### src/rtl/alu_mul_sequencer_if.sv
// Request/response handshake between the instruction control unit and alu_mul_sequencer.
interface alu_mul_sequencer_if;
    logic        start;
    logic [63:0] a_in;
    logic [63:0] b_in;
    logic        ready;
    logic        done;
    logic [63:0] product;
    logic        overflow;

    modport master (
        output start, a_in, b_in,
        input  ready, done, product, overflow
    );

    modport slave (
        input  start, a_in, b_in,
        output ready, done, product, overflow
    );
endinterface

### src/rtl/alu_mul_sequencer.sv
// Shift-and-add 64-bit unsigned multiplier controller driving an external combinational ALU.
// Optional sticky overflow detection is built when ALU_MUL_OVF_EN is defined.
module alu_mul_sequencer (
    input  logic                      clock,
    input  logic                      reset_n,
    alu_mul_sequencer_if.slave        bus,
    output logic [63:0]               alu_a,
    output logic [63:0]               alu_b,
    output logic [4:0]                alu_fs,
    input  logic [63:0]               alu_f,
    input  logic [3:0]                alu_status
);

    localparam logic [1:0] StIdle  = 2'd0;
    localparam logic [1:0] StAdd   = 2'd1;
    localparam logic [1:0] StShift = 2'd2;
    localparam logic [1:0] StDone  = 2'd3;

    localparam logic [4:0] FsAdd   = 5'b01000;
    localparam logic [4:0] FsShl   = 5'b10000;
    localparam logic [4:0] FsZero  = 5'b00000;

    logic [1:0]  state_q, state_d;
    logic [63:0] mcand_q, mcand_d;
    logic [63:0] mplier_q, mplier_d;
    logic [63:0] acc_q, acc_d;
    logic [63:0] product_q, product_d;
    logic [63:0] m1;
    logic        accept;
    logic        enter_done;

    assign m1     = mplier_q >> 1;
    assign accept = (state_q == StIdle) && bus.start;

    // Product is loaded on the edge entering DONE so it is valid while done is high.
    assign enter_done = (accept && (bus.b_in == 64'd0)) ||
                        ((state_q == StShift) && (m1 == 64'd0));

    always_comb begin
        state_d   = state_q;
        mcand_d   = mcand_q;
        mplier_d  = mplier_q;
        acc_d     = acc_q;
        product_d = product_q;
        unique case (state_q)
            StIdle: begin
                if (bus.start) begin
                    mcand_d  = bus.a_in;
                    mplier_d = bus.b_in;
                    acc_d    = 64'd0;
                    if (bus.b_in == 64'd0) begin
                        state_d = StDone;
                    end else if (bus.b_in[0]) begin
                        state_d = StAdd;
                    end else begin
                        state_d = StShift;
                    end
                end
            end
            StAdd: begin
                acc_d   = alu_f;
                state_d = StShift;
            end
            StShift: begin
                mcand_d  = alu_f;
                mplier_d = m1;
                if (m1 == 64'd0) begin
                    state_d = StDone;
                end else if (m1[0]) begin
                    state_d = StAdd;
                end else begin
                    state_d = StShift;
                end
            end
            StDone: begin
                state_d = StIdle;
            end
            default: begin
                state_d = StIdle;
            end
        endcase
        if (enter_done) begin
            product_d = (state_q == StIdle) ? 64'd0 : acc_q;
        end
    end

    always_ff @(posedge clock or negedge reset_n) begin
        if (!reset_n) begin
            state_q   <= StIdle;
            mcand_q   <= 64'd0;
            mplier_q  <= 64'd0;
            acc_q     <= 64'd0;
            product_q <= 64'd0;
        end else begin
            state_q   <= state_d;
            mcand_q   <= mcand_d;
            mplier_q  <= mplier_d;
            acc_q     <= acc_d;
            product_q <= product_d;
        end
    end

`ifdef ALU_MUL_OVF_EN
    logic ovf_q, ovf_d;
    logic overflow_q, overflow_d;
    logic unused_status;

    assign unused_status = ^{alu_status[3], alu_status[1:0]};

    // A carry out of the accumulator or a bit shifted out of mcand that would still be
    // added later both mean the true product no longer fits in 64 bits.
    always_comb begin
        ovf_d      = ovf_q;
        overflow_d = overflow_q;
        if (accept) begin
            ovf_d = 1'b0;
        end
        if ((state_q == StAdd) && alu_status[2]) begin
            ovf_d = 1'b1;
        end
        if ((state_q == StShift) && mcand_q[63] && (m1 != 64'd0)) begin
            ovf_d = 1'b1;
        end
        if (enter_done) begin
            overflow_d = (state_q == StIdle) ? 1'b0 : ovf_q;
        end
    end

    always_ff @(posedge clock or negedge reset_n) begin
        if (!reset_n) begin
            ovf_q      <= 1'b0;
            overflow_q <= 1'b0;
        end else begin
            ovf_q      <= ovf_d;
            overflow_q <= overflow_d;
        end
    end

    assign bus.overflow = overflow_q;
`else
    logic unused_status;

    assign unused_status = ^alu_status;
    assign bus.overflow  = 1'b0;
`endif

    always_comb begin
        alu_a  = 64'd0;
        alu_b  = 64'd0;
        alu_fs = FsZero;
        unique case (state_q)
            StAdd: begin
                alu_a  = acc_q;
                alu_b  = mcand_q;
                alu_fs = FsAdd;
            end
            StShift: begin
                alu_a  = mcand_q;
                alu_b  = 64'd1;
                alu_fs = FsShl;
            end
            default: begin
                alu_a  = 64'd0;
                alu_b  = 64'd0;
                alu_fs = FsZero;
            end
        endcase
    end

    assign bus.ready   = (state_q == StIdle);
    assign bus.done    = (state_q == StDone);
    assign bus.product = product_q;

endmodule

### src/flat_wrapper.sv
// flat-port wrapper written by rule: the top's interface ports become plain ports
module alu_mul_sequencer_flat 
  (clock, reset_n, alu_a, alu_b, alu_fs, alu_f, alu_status, bus_start, bus_a_in, bus_b_in, bus_ready, bus_done, bus_product, bus_overflow);
  alu_mul_sequencer_if bus_i ();
  input  logic clock;
  input  logic reset_n;
  output logic [63:0] alu_a;
  output logic [63:0] alu_b;
  output logic [4:0] alu_fs;
  input  logic [63:0] alu_f;
  input  logic [3:0] alu_status;
  input wire logic [$bits(bus_i.start)-1:0] bus_start;
  input wire logic [$bits(bus_i.a_in)-1:0] bus_a_in;
  input wire logic [$bits(bus_i.b_in)-1:0] bus_b_in;
  output wire logic [$bits(bus_i.ready)-1:0] bus_ready;
  output wire logic [$bits(bus_i.done)-1:0] bus_done;
  output wire logic [$bits(bus_i.product)-1:0] bus_product;
  output wire logic [$bits(bus_i.overflow)-1:0] bus_overflow;
  assign bus_i.start = bus_start;
  assign bus_i.a_in = bus_a_in;
  assign bus_i.b_in = bus_b_in;
  assign bus_ready = bus_i.ready;
  assign bus_done = bus_i.done;
  assign bus_product = bus_i.product;
  assign bus_overflow = bus_i.overflow;
  alu_mul_sequencer u_core (.clock(clock), .reset_n(reset_n), .bus(bus_i), .alu_a(alu_a), .alu_b(alu_b), .alu_fs(alu_fs), .alu_f(alu_f), .alu_status(alu_status));
endmodule
### config.mk
export PLATFORM = ihp-sg13g2
export DESIGN_NAME = alu_mul_sequencer_flat
export DESIGN_NICKNAME = d
export VERILOG_FILES = /design/src/rtl/alu_mul_sequencer_if.sv /design/src/rtl/alu_mul_sequencer.sv /design/src/flat_wrapper.sv
export SDC_FILE = /design/constraint.sdc
export NUM_CORES = 1
export LEC_CHECK = 0
export ABC_AREA = 0
export BUFFER_PORTS_ARGS = -buffer_cell sg13g2_buf_4
export CAP_MARGIN = 15
export CELL_PAD_IN_SITES_DETAIL_PLACEMENT = 0
export CELL_PAD_IN_SITES_GLOBAL_PLACEMENT = 2
export CORE_MARGIN = 20
export CORE_UTILIZATION = 37
export DETAILED_ROUTE_END_ITERATION = 7
export GPL_TIMING_DRIVEN = 0
export PLACE_DENSITY_LB_ADDON = 0.1
export SYNTH_ARGS = -nofsm -noshare
export SYNTH_HDL_FRONTEND = slang
export SYNTH_SLANG_ARGS = --single-unit
### constraint.sdc
create_clock -name clock -period 2.1 [get_ports clock]
set_input_delay 0.105 -clock clock [delete_from_list [all_inputs] [get_ports clock]]
set_output_delay 0.105 -clock clock [all_outputs]
set_load 0.05 [all_outputs]
Yosys cells after proc, flatten, opt, wreduce, memory -nomap -nowiden
Index checks and enable logic that the tools add are counted.
{"block": "word_totals", "reg_bits": 258, "out_inout_bits": 200, "wordCells": 36}
{"block": "classes", "eq_ne": 4, "muxes": 16, "reduce_logical": 11}
{"cell": "64-bit one-hot mux with 2 select lines", "n": 5}
{"cell": "64-bit 2-to-1 mux", "n": 4}
{"cell": "64-bit logical NOT", "n": 2}
{"cell": "2-bit 2-to-1 mux", "n": 5}
{"cell": "5-bit one-hot mux with 2 select lines", "n": 1}
{"cell": "2-bit one-hot mux with 4 select lines", "n": 1}
{"cell": "2-bit equality test (second input constant)", "n": 2}
{"cell": "2-bit AND reduction", "n": 2}
{"cell": "2-bit nonzero test", "n": 2}
{"cell": "1-bit logical AND", "n": 3}
{"cell": "2-bit by 1-bit equality test with 1-bit output (second input constant)", "n": 1}
{"cell": "2-bit logical NOT", "n": 1}
{"cell": "2-bit != test (second input constant)", "n": 1}
{"cell": "1-bit logical OR", "n": 1}

Logic depth before layout (Yosys ltp)
Gate-level depths: netlist of the first run.
{"block": "logic_depth", "depth_word": 4, "mapped_depth": 9}

Least setup slack after synthesis of the first run
Ideal clock, no wire load.
{"block": "synth_timing", "path_kind": "register to output", "from": "reg u_core.state_q[0]", "to": "out alu_b[54]", "t_arrival_ps": 1174, "required_ps": 1995, "setup_slack_ps": 821, "path_stages_with_launch": 8, "n_path_buf": 4, "path_cell_list": "dfrbpq_1 -> buf_4 -> inv_1 -> nor2_1 -> buf_1 -> buf_1 -> buf_1 -> and2_1"}
{"block": "synth_via", "elab_chain_len": 2, "word_cells_on_any_way": 3, "classes_between": "eq/ne: 2; mux: 1"}
{"item": "from (decl)", "line": "alu_mul_sequencer.sv:23", "text": "logic [1:0] state_q, state_d;"}
{"item": "from (signal assigned)", "line": "alu_mul_sequencer.sv:89", "text": "state_q <= StIdle;"}
{"item": "from (signal assigned)", "line": "alu_mul_sequencer.sv:95", "text": "state_q <= state_d;"}
{"item": "2-bit equality test / 2-bit by 1-bit equality test with 1-bit output (equally long branches)", "line": "alu_mul_sequencer.sv:151", "text": "unique case (state_q)"}
{"item": "64-bit one-hot mux with 2 select lines (*)", "line": "alu_mul_sequencer.sv:151"}
{"item": "to (decl)", "line": "flat_wrapper.sv:8", "text": "output logic [63:0] alu_b;"}
Mark *: on every way between the ends. The rest lies on a longest branch, timed or not.

Worst setup path after layout of the first run
{"block": "layout_timing", "from": "reg u_core.state_q[1]", "to": "reg u_core.product_q[26] (netlist: u_core.bus.product[26])"}
{"block": "layout_via", "elab_chain_len": 4, "word_cells_on_any_way": 7, "classes_between": "eq/ne: 1; mux: 1; reduce/logical: 5"}
{"item": "2-bit logical NOT", "line": "alu_mul_sequencer.sv:33, alu_mul_sequencer.sv:83"}
{"item": "1-bit logical AND", "line": "alu_mul_sequencer.sv:33", "text": "assign accept = (state_q == StIdle) && bus.start;"}
{"item": "1-bit logical AND", "line": "alu_mul_sequencer.sv:36", "text": "assign enter_done = (accept && (bus.b_in == 64'd0)) ||"}
{"item": "1-bit logical OR", "line": "alu_mul_sequencer.sv:36"}
{"item": "to (signal assigned)", "line": "alu_mul_sequencer.sv:99", "text": "product_q <= product_d;"}
{"item": "to (decl)", "line": "alu_mul_sequencer.sv:27", "text": "logic [63:0] product_q, product_d;"}
Parallel ways exist; a longest one is shown, timed or not.
A chain may end at the register's enable or synchronous reset.

==> impl_metrics.tcl, run 1 <==
set metrics [dict create \
    combPwrFrac_pct 36.4 \
    cp.arrival_ns 2.17 \
    setup_violations 0 \
    hold_violations 0 \
    ys_seq_elements 257 \
    clock_latency_ns 0.31 \
    max_cap_violations 0 \
    place.gp.congestion 0.569 \
    num-nets-final 2240 \
    diodes 0 \
    p_switching_mw 7.77 \
    drtIter0Drc 655 \
    wl_metal2_mm 37.6 \
    finalCritPeriodShare_pct 94.3 \
    endpoint_kind "register" \
    final_max_slew_viol_count 0 \
    wl_metal4_mm 2.19 \
    yosys_most_used_dff "dfrbpq_1" \
    period_needed_ns 1.98 \
    avgSynthCellArea_um2 16.7 \
    ios 399 \
    drtPass1Iterations 5 \
    wl_per_cell_um 36.8 \
    cts_tree "built" \
    vias 12258 \
    cts_made_buffers 42 \
    drc 0 \
    finalPower_mw 23.0 \
    topRoutingLayerUsed "Metal5" \
    status "finished, final reports clean" \
    cp_data_required_time_ns 2.29 \
    grt_pass1_wl_mm 108 \
    dr_wl_metal3_mm 35.6 \
    synth_area_um2 23100 \
    dieArea_um2 84100 \
    tap_cells 0 \
    viasPerCell 5.99 \
    final_cell_area_um2 33200 \
    grt_usage_pct 11.5 \
    worstSetupPathType "reg -> reg" \
    grt_max_degree 9 \
    power_switching_share_pct 33.8 \
    dp_hpwl_mm 61.5 \
    pwr-share-clk_pct 20.7 \
    powerDensity_nw_per_um2 691 \
    drv_fanout 0 \
    routed_wl_mm 75.5 \
    synth_top_area_share_pct 54.4 \
    hold_start "bus_a_in[19]" \
    area_growth_syn_to_layout_pct 43.6 \
    crit_start "u_core.state_q[1]" \
    die_y_um 290 \
    root_buffer "buf_8" \
    synthTopCellsByArea "dfrbpq_1 54%, nor2b_1 7.5%, a22oi_1 6.1%" \
    drive_gt1_share_pct 24.0 \
    hold_path.class "in -> reg" \
    fp.dieW_um 290 \
    worst_hold_slack_ns 0.0413 \
    placementRows 65 \
    clock-sinks 257 \
    synth_top_cell_by_area "dfrbpq_1" \
    seq_area_frac_synth_pct 54.4 \
    antenna_found_initial 0 \
    htree_num_levels 3 \
    initial_utilization_pct 37.7 \
    grt_pass1_vias 13080 \
    internal-power_mw 15.2 \
    pwr-share-seq_pct 42.9 \
    rsz0062_at_grt "true" \
    place_area_um2 29900 \
    port_buffers 390 \
    r2r_start "u_core.state_q[1]" \
    clkTransAtPathRegs_ns 0.03 \
    startpoint_type "register" \
    ir_drop_mv 14.4 \
    coreArea_um2 61300 \
    ant_nets 0 \
    path_max_fanout 8 \
    worstMarginPinSlew_ns 0.405 \
    utilization_pct 54.2 \
    fin_skew_ns 0.0157 \
    power.leakage_nw 2020 \
    max_freq_ghz 0.505 \
    setup_tns_ns 0 \
    overflow 0 \
    slew_headroom_pct 83.8 \
    postCtsSetupRepairBufs 0 \
    clk_path_buf_depth 3 \
    synth_cell_types 24 \
    yosysWarnings 1 \
    syn_inst 1389 \
]
[worst max-delay path, cell delays in order, from the launching register on]
cell and delay (ns):
dfrbpq_1 0.19, buf_8 0.07, buf_2 0.11, nor2b_2 0.12
buf_2 0.11, nand4_1 0.17, nor4_2 0.21, a22oi_1 0.13
buf_8 0.12, buf_4 0.17, buf_16 0.12, buf_2 0.16
mux2_1 0.17
[cell usage in the layout (no fill, tap or decap), types with 4 or more instances in the layout]
master,Yosys,final
o21ai_1,129,129
buf_8,2,16
nand2_1,130,130
a21oi_1,127,127
inv_1,130,131
buf_2,4,29
and2_1,65,65
nand4_1,5,5
buf_4,1,397
mux2_1,65,65
tielo,1,4
buf_1,100,215
a22oi_1,131,131
nor2b_1,190,190
dfrbpq_1,257,257
buf_16,6,47
dlygate4sd3_1,0,64
nor4_1,31,30
[final cells by class]
| class | instances | area [um^2] |
|---|---|---|
| Tie cell | 4 | 29.0 |
| Sequential cell | 257 | 12600 |
| Fill cell | 3461 | 28100 |
| Timing Repair Buffer | 605 | 7950 |
| Inverter | 130 | 708 |
| Clock inverter | 1 | 5.44 |
| Clock buffer | 50 | 2070 |
| Buffer | 113 | 1120 |
| Multi-Input combinational cell | 888 | 8750 |
[registers in the layout, indices dropped and copies added, names as in the netlist]
name / flops
u_core.mcand_q: 64
u_core.bus.product: 64
u_core.acc_q: 64
u_core.mplier_q: 63
u_core.state_q: 2
[final timing paths]
check                                         endpoint  slack (ns)  depth (start not counted)
worst max-delay path            u_core.bus.product[26]        0.12                         12
worst min-delay path                u_core.mcand_q[19]        0.04                          4
worst max register to register  u_core.bus.product[26]        0.12                         12
worst min register to register      u_core.mcand_q[24]        0.29                          2
max in group asynchronous              u_core.acc_q[3]        0.88                          6
min in group asynchronous           u_core.mcand_q[30]        0.43                          3
[per-layer routing]
metal | GRT usage [%] | up-vias
Metal5 | 0 | -
Metal1 | - | 6202
Metal3 | 19.4 | 214
Metal4 | 0.406 | 7
Metal2 | 26.8 | 5835
[repair_timing]
action	CTS	global route
hold buffers	64	0
pin swaps	0	0
endpoints found under the setup margin	229	207
hold endpoints to repair	119	0
resized for setup	25	28
[kinds of logic after synthesis]
family,share of synthesized area (%)
and+or+nand+nor,16.3
DFF,54.4
buffers and inverters,7.80
other,0.0314
AOI/OAI and AO/OA,16.3
muxes,5.10
[power by group through the flow]
stage / sequential (mW) / combinational [mW] / clock, mW
4_1_cts: 9.84 / 8.32 / 4.76
2_1_floorplan: 9.59 / 4.76 / 0
6_report: 9.85 / 8.36 / 4.75
3_5_place_dp: 9.89 / 8.12 / 0
5_1_grt: 9.99 / 9.10 / 4.93
3_3_place_gp: 9.90 / 7.52 / 0
[synthesized netlist by cell type (4+ instances only)]
master / n
dfrbpq_1: 257
nor2b_1: 190
a22oi_1: 131
inv_1: 130
nand2_1: 130
o21ai_1: 129
a21oi_1: 127
buf_1: 100
and2_1: 65
mux2_1: 65
nor4_1: 31
buf_16: 6
nand4_1: 5
buf_2: 4
[through the flow]
step,instances,setup slack (ns)
finish,2048,0.119
global route,2048,-0.00614
CTS,2048,0.000499
detailed placement,1933,-0.386
global placement,1782,-0.0806
floorplan,1392,0.821
Power figures use the tool's default switching activity.
==> run 2: changes to the inputs <==
- PLACE_DENSITY: unset -> 0.95
- PLACE_DENSITY_LB_ADDON: 0.1 -> unset
==> run 2 against run 1 <==
Against the previous run:
- sequential power hardly changed
- power down 0.13%
- final area shrank 0.10%
- clock-buffer cell count did not move
- sequential share of layout area hardly changed
- worst setup slack better by 0.013 ns
- core utilization down 0.056 points
- worst hold slack got worse by 0.0023 ns
- critical path depth unchanged
- critical endpoint is now u_core.bus.product[2]
- largest cell class unchanged
- largest power group unchanged
==> impl_metrics.tcl, run 2 (synthesis results as in run 1) <==
set metrics [dict create \
    area_growth_syn_to_layout_pct 43.4 \
    cp_slowest_cell "nand4_1" \
    finalCritPeriodShare_pct 93.7 \
    grt_pass1_vias 13073 \
    final_max_slew_viol_count 0 \
    slowest_delay_ns 0.21 \
    hold_path.class "in -> reg" \
    placementRows 65 \
    hold_violations 0 \
    clkTransAtPathRegs_ns 0.03 \
    place.gp.congestion 0.586 \
    instances_no_fill 2049 \
    rsz0062_at_grt "false" \
    routed_wl_mm 76.2 \
    slew_headroom_pct 85.7 \
    worstMarginPinSlew_ns 0.358 \
    ant_nets 0 \
    path_max_fanout 8 \
    power_switching_share_pct 33.9 \
    powerDensity_nw_per_um2 691 \
    antenna_found_initial 0 \
    place_inst 1935 \
    setup_violations 0 \
    cp.arrival_ns 2.15 \
    coreArea_um2 61300 \
    clock_latency_ns 0.31 \
    dp_hpwl_mm 62.3 \
    drc 0 \
    diodes 0 \
    combPwrFrac_pct 36.4 \
    status "finished, final reports clean" \
    p_switching_mw 7.77 \
    root_buffer "buf_8" \
    cp_data_required_time_ns 2.29 \
    tap_cells 0 \
    power.leakage_nw 2040 \
    drtIter0Drc 830 \
    grt_pass1_wl_mm 109 \
    ir_drop_mv 16.0 \
    endpoint_kind "register" \
    die_y_um 290 \
    max_cap_violations 0 \
    fin_skew_ns 0.0147 \
    worstSetupPathType "reg -> reg" \
    postCtsSetupRepairBufs 0 \
    dp_slack_ns -0.347 \
    period_needed_ns 1.97 \
    drv_fanout 0 \
    grt_usage_pct 11.6 \
    internal-power_mw 15.2 \
    cts_made_buffers 42 \
    num-nets-final 2241 \
    htree_num_levels 3 \
    clock-sinks 257 \
    wl_per_cell_um 37.2 \
    dieArea_um2 84100 \
    max_freq_ghz 0.508 \
    pwr-share-seq_pct 43.0 \
    overflow 0 \
    cts_tree "built" \
    final_common_cell "buf_4" \
    port_buffers 390 \
    fp.dieW_um 290 \
    drtPass1Iterations 5 \
    grt_max_degree 9 \
    setup_tns_ns 0 \
    cp_common_cell "buf_2" \
    pwr-share-clk_pct 20.6 \
    viasPerCell 6.07 \
    ios 399 \
    initial_utilization_pct 37.7 \
    layout_common_cells "401 x buf_4, 257 x dfrbpq_1, 217 x buf_1" \
    startpoint_type "register" \
    vias 12434 \
    layout_setup_ws_ns 0.131 \
    clk_path_buf_depth 3 \
    drive_gt1_share_pct 24.0 \
    crit_chain "buf_8, buf_2, nor2b_2, buf_2, nand4_1, nor4_2, a22oi_1, buf_8, buf_4, buf_16, buf_2, mux2_1" \
]
-- run 2: worst max-delay path: cells and delay by family, from the launching register on --
| kind | cells | cell delay, ns |
|---|---|---|
| flops | 1 | 0.19 |
| mux | 1 | 0.16 |
| buf+inv | 7 | 0.86 |
| simple gates | 3 | 0.53 |
| compound gates | 1 | 0.12 |
-- run 2: cell type report --
| class | count | area (um^2) |
|---|---|---|
| Fill cell | 3393 | 28100 |
| Multi-Input combinational cell | 888 | 8740 |
| Buffer | 113 | 1110 |
| Clock inverter | 1 | 5.44 |
| Sequential cell | 257 | 12600 |
| Tie cell | 4 | 29.0 |
| Timing Repair Buffer | 606 | 7930 |
| Inverter | 130 | 708 |
| Clock buffer | 50 | 2070 |
-- run 2: stage by stage --
stage / area, um^2 / hold slack, ns / total power, mW / utilization [%]
final: 33200 / 0.0391 / 22.9 / 54.1
after global routing: 33200 / 0.00642 / 24.0 / 54.1
after CTS: 33100 / 0.0123 / 22.9 / 54.0
after detailed placement: 29900 / 0.286 / 18.0 / 48.8
after global placement: 28800 / 0.282 / 17.3 / 47.0
after floorplan: 23200 / 0.202 / 14.3 / -
-- run 2: routing by layer --
layer   global-route usage (%)  wire (um)  up-vias
Metal1                       -          -     6225
Metal2                    28.2      39400     5939
Metal3                    18.8      34800      266
Metal4                   0.295       1970        4
Metal5                       0         13        -
-- run 2: what timing repair did --
action	CTS	global route
endpoints found under the setup margin	225	185
hold buffers	63	0
gates resized for setup	30	20
hold endpoints to repair	110	0
-- run 2: path summary, 6_finish.rpt --
kind / startpoint / end / slack (ns) / depth (start not counted)
worst min-delay path: alu_f[36] / u_core.mcand_q[36] / 0.04 / 3
min in group asynchronous: reset_n / u_core.mcand_q[55] / 0.36 / 3
max in group asynchronous: reset_n / u_core.acc_q[16] / 0.89 / 6
worst min register to register: u_core.mcand_q[49] / u_core.mcand_q[49] / 0.29 / 2
worst max register to register: u_core.state_q[1] / u_core.bus.product[2] / 0.13 / 12
worst max-delay path: u_core.state_q[1] / u_core.bus.product[2] / 0.13 / 12
-- run 2: power groups by stage --
stage / logic [mW] / registers [mW] / clock network [mW]
floorplan: 4.76 / 9.59 / 0
global placement: 7.48 / 9.86 / 0
detailed placement: 8.15 / 9.87 / 0
CTS: 8.33 / 9.83 / 4.73
global route: 9.08 / 9.97 / 4.92
finish: 8.35 / 9.85 / 4.73
==> run 3: changes to the inputs <==
- SETUP_SLACK_MARGIN: unset -> 0.15
==> run 3 against run 2 <==
Against the previous run:
- worst setup slack improved by 0.12 ns
- largest cell class unchanged
- clock-buffer cell count did not move
- die area unchanged
- first-iteration DRC count is 1.8% higher
- via count grew 0.40%
- wire length barely moved
- combinational power grew 1%
- sequential power barely moved
- fmax is 6.5% higher
- power increased by 0.45%
==> impl_metrics.tcl, run 3 (synthesis results as in run 1) <==
set metrics [dict create \
    status "finished, final reports clean" \
    min_path_cells 3 \
    htree_num_levels 3 \
    coreArea_um2 61300 \
    n_fill_cell 3382 \
    endpoint_kind "register" \
    cp_common_cell "buf_8" \
    initial_utilization_pct 37.7 \
    overflow 0 \
    cts_tree "built" \
    hold_path.class "in -> reg" \
    powerDensity_nw_per_um2 691 \
    antenna_found_initial 0 \
    clkTransAtPathRegs_ns 0.03 \
    fp.dieW_um 290 \
    grt_usage_pct 11.6 \
    worstSetupPathType "reg -> reg" \
    final_common_cell "buf_4" \
    ant_nets 0 \
    clk_path_buf_depth 3 \
    final_max_slew_viol_count 0 \
    cp_slowest_cell "nor4_2" \
    drtPass1Iterations 5 \
    area_growth_syn_to_layout_pct 44.1 \
    worstMarginPinSlew_ns 0.353 \
    cts_made_buffers 42 \
    crit_chain "buf_8, buf_4, nor2b_2, buf_4, nand4_1, nor4_2, a22oi_1, buf_8, buf_8, buf_16, buf_2, mux2_1" \
    period_needed_ns 1.85 \
    cp_data_required_time_ns 2.30 \
    power_switching_share_pct 33.8 \
    dp_hpwl_mm 62.3 \
    num-nets-final 2243 \
    worst-path-stages 12 \
    wl_per_cell_um 37.2 \
    path_max_fanout 8 \
    cp.arrival_ns 2.04 \
    startpoint_type "register" \
    clock_latency_ns 0.31 \
    finalCritPeriodShare_pct 88.0 \
    slew_headroom_pct 85.9 \
    crit_start "u_core.state_q[1]" \
    tap_cells 0 \
    r2r_start "u_core.state_q[1]" \
    fin_skew_ns 0.0128 \
    ir_drop_mv 15.9 \
    rsz0062_at_grt "false" \
    pwr-share-seq_pct 42.8 \
    p_switching_mw 7.78 \
    grt_pass1_vias 13073 \
    die_y_um 290 \
    worstRegToRegCells 12 \
    root_buffer "buf_8" \
    path_delay_family "buffers and inverters" \
    combPwrFrac_pct 36.7 \
    max_cap_violations 0 \
    vias 12484 \
    port_buffers 390 \
    power.leakage_nw 2030 \
    grt_max_degree 9 \
    clock-sinks 257 \
    diodes 0 \
    drive_gt1_share_pct 24.5 \
    max_freq_ghz 0.541 \
    drtIter0Drc 845 \
    internal-power_mw 15.3 \
    dieArea_um2 84100 \
    slowest_delay_ns 0.21 \
    ios 399 \
    drc 0 \
    drv_fanout 0 \
    setup_violations 0 \
    hold_start "alu_f[36]" \
    layout_common_cells "409 x buf_4, 257 x dfrbpq_1, 208 x buf_1" \
    worst_hold_slack_ns 0.0376 \
    pwr-share-clk_pct 20.5 \
    place.gp.congestion 0.586 \
    routed_wl_mm 76.2 \
    placementRows 65 \
    finalPower_mw 23.0 \
    viasPerCell 6.09 \
    grt_pass1_wl_mm 109 \
    worst-path-buf-inv 7 \
    hold_violations 0 \
]
==> run 3: cell count changes in the layout (fill, tap and decap cells not counted), sizes merged <==
cell / before / now
buf: 706 / 708
==> run 3: power by group through the flow <==
stage          Combinational, mW  Clock [mW]  Sequential, mW
3_5_place_dp                8.15           0            9.87
5_1_grt                     9.18        4.92            9.97
2_1_floorplan               4.76           0            9.59
4_1_cts                     8.40        4.73            9.83
3_3_place_gp                7.48           0            9.86
6_report                    8.46        4.73            9.85
==> run 3: area by class of cell <==
| type | count | area, um^2 | share of cell area, % |
|---|---|---|---|
| Clock inverter | 1 | 5.44 | 0.0163 |
| Inverter | 130 | 708 | 2.12 |
| Timing Repair Buffer | 608 | 8050 | 24.1 |
| Clock buffer | 50 | 2070 | 6.21 |
| Multi-Input combinational cell | 888 | 8740 | 26.2 |
| Sequential cell | 257 | 12600 | 37.8 |
| Tie cell | 4 | 29.0 | 0.0871 |
| Buffer | 113 | 1140 | 3.43 |
==> run 3: stage by stage <==
| step | utilization, % | setup TNS [ns] | std cells | worst slack [ns] | instance area [um^2] |
|---|---|---|---|---|---|
| after CTS | 54.2 | 0 | 2050 | 0.120 | 33200 |
| after floorplan | - | 0 | 1392 | 0.821 | 23200 |
| after global routing | 54.4 | 0 | 2051 | 0.153 | 33300 |
| final | 54.4 | 0 | 2051 | 0.251 | 33300 |
| after detailed placement | 48.8 | -21.36 | 1935 | -0.347 | 29900 |
| after global placement | 47.0 | -1.06 | 1782 | -0.0405 | 28800 |
==> run 3: tightest hold or removal path: stages <==
cell     delay [ns]
buf_4          0.06
a21oi_1        0.08
o21ai_1        0.06
==> run 3: worst paths after layout <==
path	to	slack, ns
worst max-delay path	u_core.bus.product[9]	0.25
worst min-delay path	u_core.mcand_q[36]	0.04
worst max register to register	u_core.bus.product[9]	0.25
worst min register to register	u_core.mcand_q[36]	0.29
max in group asynchronous	u_core.acc_q[16]	0.90
min in group asynchronous	u_core.mcand_q[55]	0.35
==> run 3: what timing repair did <==
item	in CTS	in global routing
hold buffers	63	0
hold endpoints to repair	110	0
setup buffers	1	1
gates resized for setup	52	28
endpoints found under the setup margin	265	229
pin swaps	1	2
==> run 3: routing by layer <==
layer	track usage (%)	vias up	routed length, um	share of wire, %
Metal1	-	6226	-	-
Metal2	28.2	5988	39200	51
Metal3	18.8	268	34800	46
Metal4	0.295	2	2270	3.0
Metal5	0	-	8	0.010
